===== src/rtl/program_counter_pkg.sv =====
// Shared constants for the 6502 program counter slice: address and byte
// widths, and the default value loaded into PCH:PCL on reset.
package program_counter_pkg;

  localparam int PC_WIDTH  = 16;
  localparam int PCL_WIDTH = 8;
  localparam int PCH_WIDTH = 8;

  localparam logic [PC_WIDTH-1:0] DEFAULT_RESET_PC = 16'h0000;

endpackage : program_counter_pkg


===== src/rtl/program_counter_pc_byte.sv =====
// One byte of the program counter.
// Holds an 8-bit register with a load mux, then adds a one-bit carry-in
// to the selected value. The carry-out is set when the carry-in is set
// and the selected value is 8'hFF, so the PCH byte sees the wrap of PCL.
module program_counter_pc_byte
  import program_counter_pkg::*;
#(
  parameter logic [PCL_WIDTH-1:0] RESET_VAL = '0
) (
  input  logic                 clk_i,
  input  logic                 rst_ni,
  input  logic                 ld_i,
  input  logic [PCL_WIDTH-1:0] bus_i,
  input  logic                 cin_i,
  output logic [PCL_WIDTH-1:0] q_o,
  output logic                 cout_o
);

  logic [PCL_WIDTH-1:0] byte_q;
  logic [PCL_WIDTH-1:0] byte_d;
  logic [PCL_WIDTH-1:0] sel;

  // Select the bus or the held value, then add the carry-in (mod 256).
  always_comb begin
    sel    = ld_i ? bus_i : byte_q;
    byte_d = sel + {{(PCL_WIDTH-1){1'b0}}, cin_i};
    cout_o = cin_i & (&sel);
  end

  // Byte register; reset overrides load and increment.
  always_ff @(posedge clk_i) begin
    if (!rst_ni) begin
      byte_q <= RESET_VAL;
    end else begin
      byte_q <= byte_d;
    end
  end

  assign q_o = byte_q;

endmodule : program_counter_pc_byte


===== src/rtl/program_counter.sv =====
// 6502 program counter: PCL and PCH registers with PCLS/PCHS select muxes
// and a ripple incrementer from PCL into PCH. Loads from the resolved
// ADL/ADH buses and increments take effect on the next rising edge.
// Optional: define PROGRAM_COUNTER_PREV_PC_EN to add o_pc_prev, which
// captures the old PCH:PCL whenever either byte is loaded from a bus.
module program_counter
  import program_counter_pkg::*;
#(
  parameter logic [PC_WIDTH-1:0] RESET_PC = DEFAULT_RESET_PC
) (
  input  logic                 i_clk,
  input  logic                 i_reset_n,
  input  logic [PCL_WIDTH-1:0] i_bus_adl,
  input  logic [PCH_WIDTH-1:0] i_bus_adh,
  input  logic                 i_adl_pcl,
  input  logic                 i_adh_pch,
  input  logic                 i_i_pc,
  output logic [PCL_WIDTH-1:0] o_pcl,
  output logic [PCH_WIDTH-1:0] o_pch,
  output logic                 o_pcl_carry
`ifdef PROGRAM_COUNTER_PREV_PC_EN
  ,
  output logic [PC_WIDTH-1:0]  o_pc_prev
`endif
);

  logic pcl_cout;
  logic pch_cout_unused;
  logic carry_q;

  // PCL increments whenever i_i_pc is set.
  program_counter_pc_byte #(
    .RESET_VAL (RESET_PC[PCL_WIDTH-1:0])
  ) u_pcl (
    .clk_i  (i_clk),
    .rst_ni (i_reset_n),
    .ld_i   (i_adl_pcl),
    .bus_i  (i_bus_adl),
    .cin_i  (i_i_pc),
    .q_o    (o_pcl),
    .cout_o (pcl_cout)
  );

  // PCH takes the PCL carry, so a carry out of a freshly loaded PCL still
  // ripples into an unloaded PCH.
  program_counter_pc_byte #(
    .RESET_VAL (RESET_PC[PC_WIDTH-1:PCL_WIDTH])
  ) u_pch (
    .clk_i  (i_clk),
    .rst_ni (i_reset_n),
    .ld_i   (i_adh_pch),
    .bus_i  (i_bus_adh),
    .cin_i  (pcl_cout),
    .q_o    (o_pch),
    .cout_o (pch_cout_unused)
  );

  // Register the PCL carry; it is zero on any cycle without an increment.
  always_ff @(posedge i_clk) begin
    if (!i_reset_n) begin
      carry_q <= 1'b0;
    end else begin
      carry_q <= pcl_cout;
    end
  end

  assign o_pcl_carry = carry_q;

`ifdef PROGRAM_COUNTER_PREV_PC_EN
  logic [PC_WIDTH-1:0] pc_prev_q;

  // Capture the outgoing PC on any bus load (jump, branch, vector fetch).
  always_ff @(posedge i_clk) begin
    if (!i_reset_n) begin
      pc_prev_q <= RESET_PC;
    end else if (i_adl_pcl || i_adh_pch) begin
      pc_prev_q <= {o_pch, o_pcl};
    end
  end

  assign o_pc_prev = pc_prev_q;
`endif

endmodule : program_counter


===== config.mk =====
export PLATFORM = ihp-sg13g2
export DESIGN_NAME = program_counter
export DESIGN_NICKNAME = d
export VERILOG_FILES = /design/src/rtl/program_counter_pkg.sv /design/src/rtl/program_counter_pc_byte.sv /design/src/rtl/program_counter.sv
export SDC_FILE = /design/constraint.sdc
export NUM_CORES = 1
export LEC_CHECK = 0
export BUFFER_PORTS_ARGS = -buffer_cell sg13g2_buf_4
export CAP_MARGIN = 20
export CORE_MARGIN = 20
export CORE_UTILIZATION = 40
export DETAILED_ROUTE_END_ITERATION = 7
export PLACE_DENSITY_LB_ADDON = 0.12
export SYNTH_ARGS = -nofsm -noshare
export SYNTH_HDL_FRONTEND = slang
export SYNTH_SLANG_ARGS = --single-unit

===== constraint.sdc =====
create_clock -name i_clk -period 1.6 [get_ports i_clk]
set_clock_uncertainty 0.2 [all_clocks]
set_input_delay 0.16 -clock i_clk [delete_from_list [all_inputs] [get_ports i_clk]]
set_output_delay 0.16 -clock i_clk [all_outputs]
set_load 0.02 [all_outputs]

Word level (Yosys, flattened, before mapping) --
Index checks and enable logic that the tools add are counted.
Cells by class: add/sub/neg operators 2, multiplexer cells 2, bitwise logic cells 1, reductions and logical operators 1
Operators by type and width (number):
- adder 8 x 1 -> 8 bit | 2
- 2-to-1 mux 8 bit | 2
- AND reduction 8 bit | 1
- AND 1 bit | 1
Storage, ports and cells: bits in registers 17, input bits 21, output and inout port bits 17, logic and storage cells 9

Depth between registers and ports, before layout --
depth after elaboration 4, gate-level depth with buffers 7, depth with buffers taken out 5

Hierarchy --
Synthesis repeated with hierarchy kept, for this count alone.
Second synthesis, totals: cell total of the unflattened synthesis 121, area, all modules 1908.6 um^2
Modules (own cells, without submodules):
- program_counter_pc_byte | instances 2, cells each 59, area an instance 921.6 um^2, seq. area each 391.9 um^2
- program_counter | instances 1, cells each 3, area an instance 65.3 um^2, seq. area each 49.0 um^2

Worst setup path after synthesis --
Ideal clock, no wire load.
path type register -> register, start point register u_pcl.byte_q[0], in the netlist u_pcl.q_o[0], end point register u_pch.byte_q[7], in the netlist u_pch.q_o[7], library setup time 0.122 ns, arrival time 1.072 ns, required time 1.278 ns, setup slack 0.207 ns, stages on the path, launching flop included 6, buffers on the path 0, clock period less this slack 1.393 ns, cell sequence dfrbpq_1 nand3b_1 a221oi_1 and3_2 and4_1 mux2_1
On the way: word-level cells in the longest chain between the ends 4
Ends and longest elaborated chain:
- start: declaration | RTL line program_counter_pc_byte.sv:19 | logic [PCL_WIDTH-1:0] byte_q;
- start signal: assignment | RTL line program_counter_pc_byte.sv:35 | byte_q <= byte_d;
- 2-to-1 mux 8 bit | RTL line program_counter_pc_byte.sv:25 | sel = ld_i ? bus_i : byte_q;
- AND reduction 8 bit | RTL line program_counter_pc_byte.sv:27 | cout_o = cin_i & (&sel);
- AND 1 bit | RTL line program_counter_pc_byte.sv:27
- adder 8 x 1 -> 8 bit | RTL line program_counter_pc_byte.sv:26 | byte_d = sel + {{(PCL_WIDTH-1){1'b0}}, cin_i};
- end signal: assignment | RTL line program_counter_pc_byte.sv:35
- end: declaration | RTL line program_counter_pc_byte.sv:19
No other way between the ends. A chain may end at the register's enable or synchronous reset.

Worst setup path in the final report --
start point input i_i_pc, end point register u_pcl.byte_q[6], in the netlist u_pcl.q_o[6]
On the way: word-level cells in the longest chain between the ends 1
Ends and longest elaborated chain:
- start: declaration | RTL line program_counter.sv:17 | input logic i_i_pc,
- adder 8 x 1 -> 8 bit | RTL line program_counter_pc_byte.sv:26
No other way between the ends.

==> results.cfg <==
[run_status]
status = finished clean

[global_routing]
grt_max_degree = 9
grt-ovfl-total = 0
grt_pass1_vias = 1082
antenna_found_initial = 0
track_usage = 0.05078
grt_first_pass_wirelength_um = 6717

[timing]
drv_fanout = 0
setup_violations = 0
max_freq_mhz = 678.2
finalSetupTns_ns = 0
fin_crit_ns = 1.474
rsz0062_at_grt = false
holdWs_ns = 0.03599
slew_headroom = 0.9320
post-route-period-util = 0.9215
worst_pin_slew_ns = 0.1704
fin_ws_ns = 0.1256
final-max-slew-violation-count = 0
hold_violations = 0

[clocking]
cts_tree = built
postCtsSetupRepairBufs = 0
path_clk_slew_ns = 0.04
cts_root_buf = buf_4
clk_path_buf_depth = 2
cts.sinks = 17
numCtsBuffers = 5
h-tree-depth = 2
insertion_delay_ns = 0.19

[final_layout]
n_antenna_cell = 0
layout.cells.non_filler = 193
drive_gt1_frac = 0.2332
syn2layout_area_growth_pct = 40.94
final.fill_count = 244
num-nets-final = 213

[floorplanning]
start_util = 0.4389
dieWidth_um = 110.1
dieArea_um2 = 12110
die_h_um = 110.1
core_area_um2 = 4473
io_pins = 38
placementRows = 17
tapCellCount = 0

[power_and_ir_drop]
power_density_nw_per_um2 = 360.9
leakage_nw = 123.7
power.total_w = 0.0009985
max-vdd-ir-drop_uv = 2655

[logic_synthesis]
netlist_top_cells_area = dfrbpq_1, mux2_1, a21oi_1
ys_ff_latch = 17
yosysSeqAreaShare = 0.4242
yosysUniqueCellTypes = 28
ys_warn_count = 1
synthesis.area_um2 = 1963
synth_top_area_share = 0.4242
ys.flop_type = dfrbpq_1
avgSynthCellArea_um2 = 15.71
synth_cells = 125
yosysTopAreaCell = dfrbpq_1

[drt]
wirelength_um = 4131
drc = 0
ant_nets = 0
dr.pass1.iters = 4
vias = 1009
viasPerCell = 5.228
drtIter0Drc = 38
detail_route.wl_per_cell_um = 21.40

[worst_hold_path]
holdPathEnd = u_pcl.q_o[7]
hp-start = i_bus_adl[7]
hold_path.class = in2reg
hold_depth = 4

[critical_path]
worstReg2RegEnd = u_pcl.q_o[6]
crit_fanout = 7
worstPathRequired_ns = 1.47
r2r-start = u_pcl.q_o[0]
worstSetupStartpointType = input pin
arrival_ns = 1.34
reg2regPathDepth = 7
reg2reg_slack_ns = 0.17
worst_setup_path_end_kind = flip-flop
critPathKind = in2reg

[placed_design]
gp_congestion = 0.5296
io_buffers = 37
dpl.cell_count = 182
dp_hpwl_um = 3433
place_worst_setup_slack_ns = 0.1123

[flow_run]
drv_cap = 0
==> how the worst max path moves through the flow <==
stage,startpoint,endpoint,slack [ns],depth (start not counted)
6_report,i_i_pc,u_pcl.q_o[6],0.13,9
5_1_grt,u_pcl.q_o[0],u_pcl.q_o[7],0.02,7
4_1_cts,i_i_pc,u_pcl.q_o[6],0.09,9
3_5_place_dp,i_adl_pcl,u_pch.q_o[3],0.11,8
3_3_place_gp,i_adl_pcl,u_pch.q_o[3],0.10,8
2_1_floorplan,u_pcl.q_o[0],u_pch.q_o[7],0.21,5
==> synth_stat cells (all sizes together), types with 5 or more instances <==
library cell and count:
dfrbpq 17, nand2 11, mux2 10, nor2 10
a21oi 9, nand3 9, and3 6, buf 6
nand2b 6, o21ai 5, xnor2 5
==> through the flow <==
stage | area (µm²) | utilization
4_1_cts | 2765 | 0.6183
6_report | 2767 | 0.6187
2_1_floorplan | 2079 | -
5_1_grt | 2767 | 0.6187
3_3_place_gp | 2627 | 0.5874
3_5_place_dp | 2627 | 0.5874
==> repair_timing <==
action,4_1_cts,5_1_grt
endpoints found under the setup margin,0,3
hold endpoints to repair,6,0
hold buffers,3,0
gates resized for setup,0,1
==> cell families after synthesis <==
family,Yosys count,share of synthesized area
muxes,10,0.09243
AOI/OAI and AO/OA,19,0.09514
buffers and inverters,9,0.04067
and+or+nand+nor,62,0.2921
DFF,17,0.4242
other,1,0.003697
xor gates and xnor gates,7,0.05176
==> flip-flops by register name, summed over array words and instances (netlist names) <==
name and flops:
u_pcl.q_o 8, o_pcl_carry 1, u_pch.q_o 8
==> layer usage <==
metal / vias to the layer above / global-route usage / routed length (µm)
Metal1: 572 / - / -
Metal2: 433 / 0.1332 / 2288
Metal3: 4 / 0.07710 / 1824
Metal4: 0 / 0 / 18
Metal5: - / 0 / 0
==> report_power, final <==
part | internal [W] | switching, W
Sequential | 0.000603 | 0.0000125
Clock | 0.000120 | 0.000105
Combinational | 0.0000877 | 0.0000702
Total | 0.000811 | 0.000188
==> worst max-delay path, cell delays in order <==
cell,delay (ns)
dlygate4sd3_1,0.35
buf_4,0.10
inv_1,0.04
a221oi_1,0.12
buf_1,0.16
buf_2,0.13
nand2_1,0.09
xor2_1,0.12
nor2_1,0.07
==> layout by cell type (no fill, tap or decap), types with 8 or more instances in the layout <==
master	n
nand3_1	9
mux2_1	10
a21oi_1	9
nor2_1	10
tiehi	17
dfrbpq_1	17
buf_1	8
buf_4	42
nand2_1	11
==> area by class of cell <==
| class | instances | area [µm²] | area share |
|---|---|---|---|
| clock buffer | 5 | 72.58 | 0.02623 |
| timing repair buffer | 50 | 662.3 | 0.2393 |
| clock inverter | 3 | 16.33 | 0.005902 |
| inverter | 3 | 16.33 | 0.005902 |
| multi-input combinational | 98 | 1043 | 0.3770 |
| sequential | 17 | 832.8 | 0.3010 |
| tie | 17 | 123.4 | 0.04459 |
Note: power is estimated with default switching activity, not from simulation.
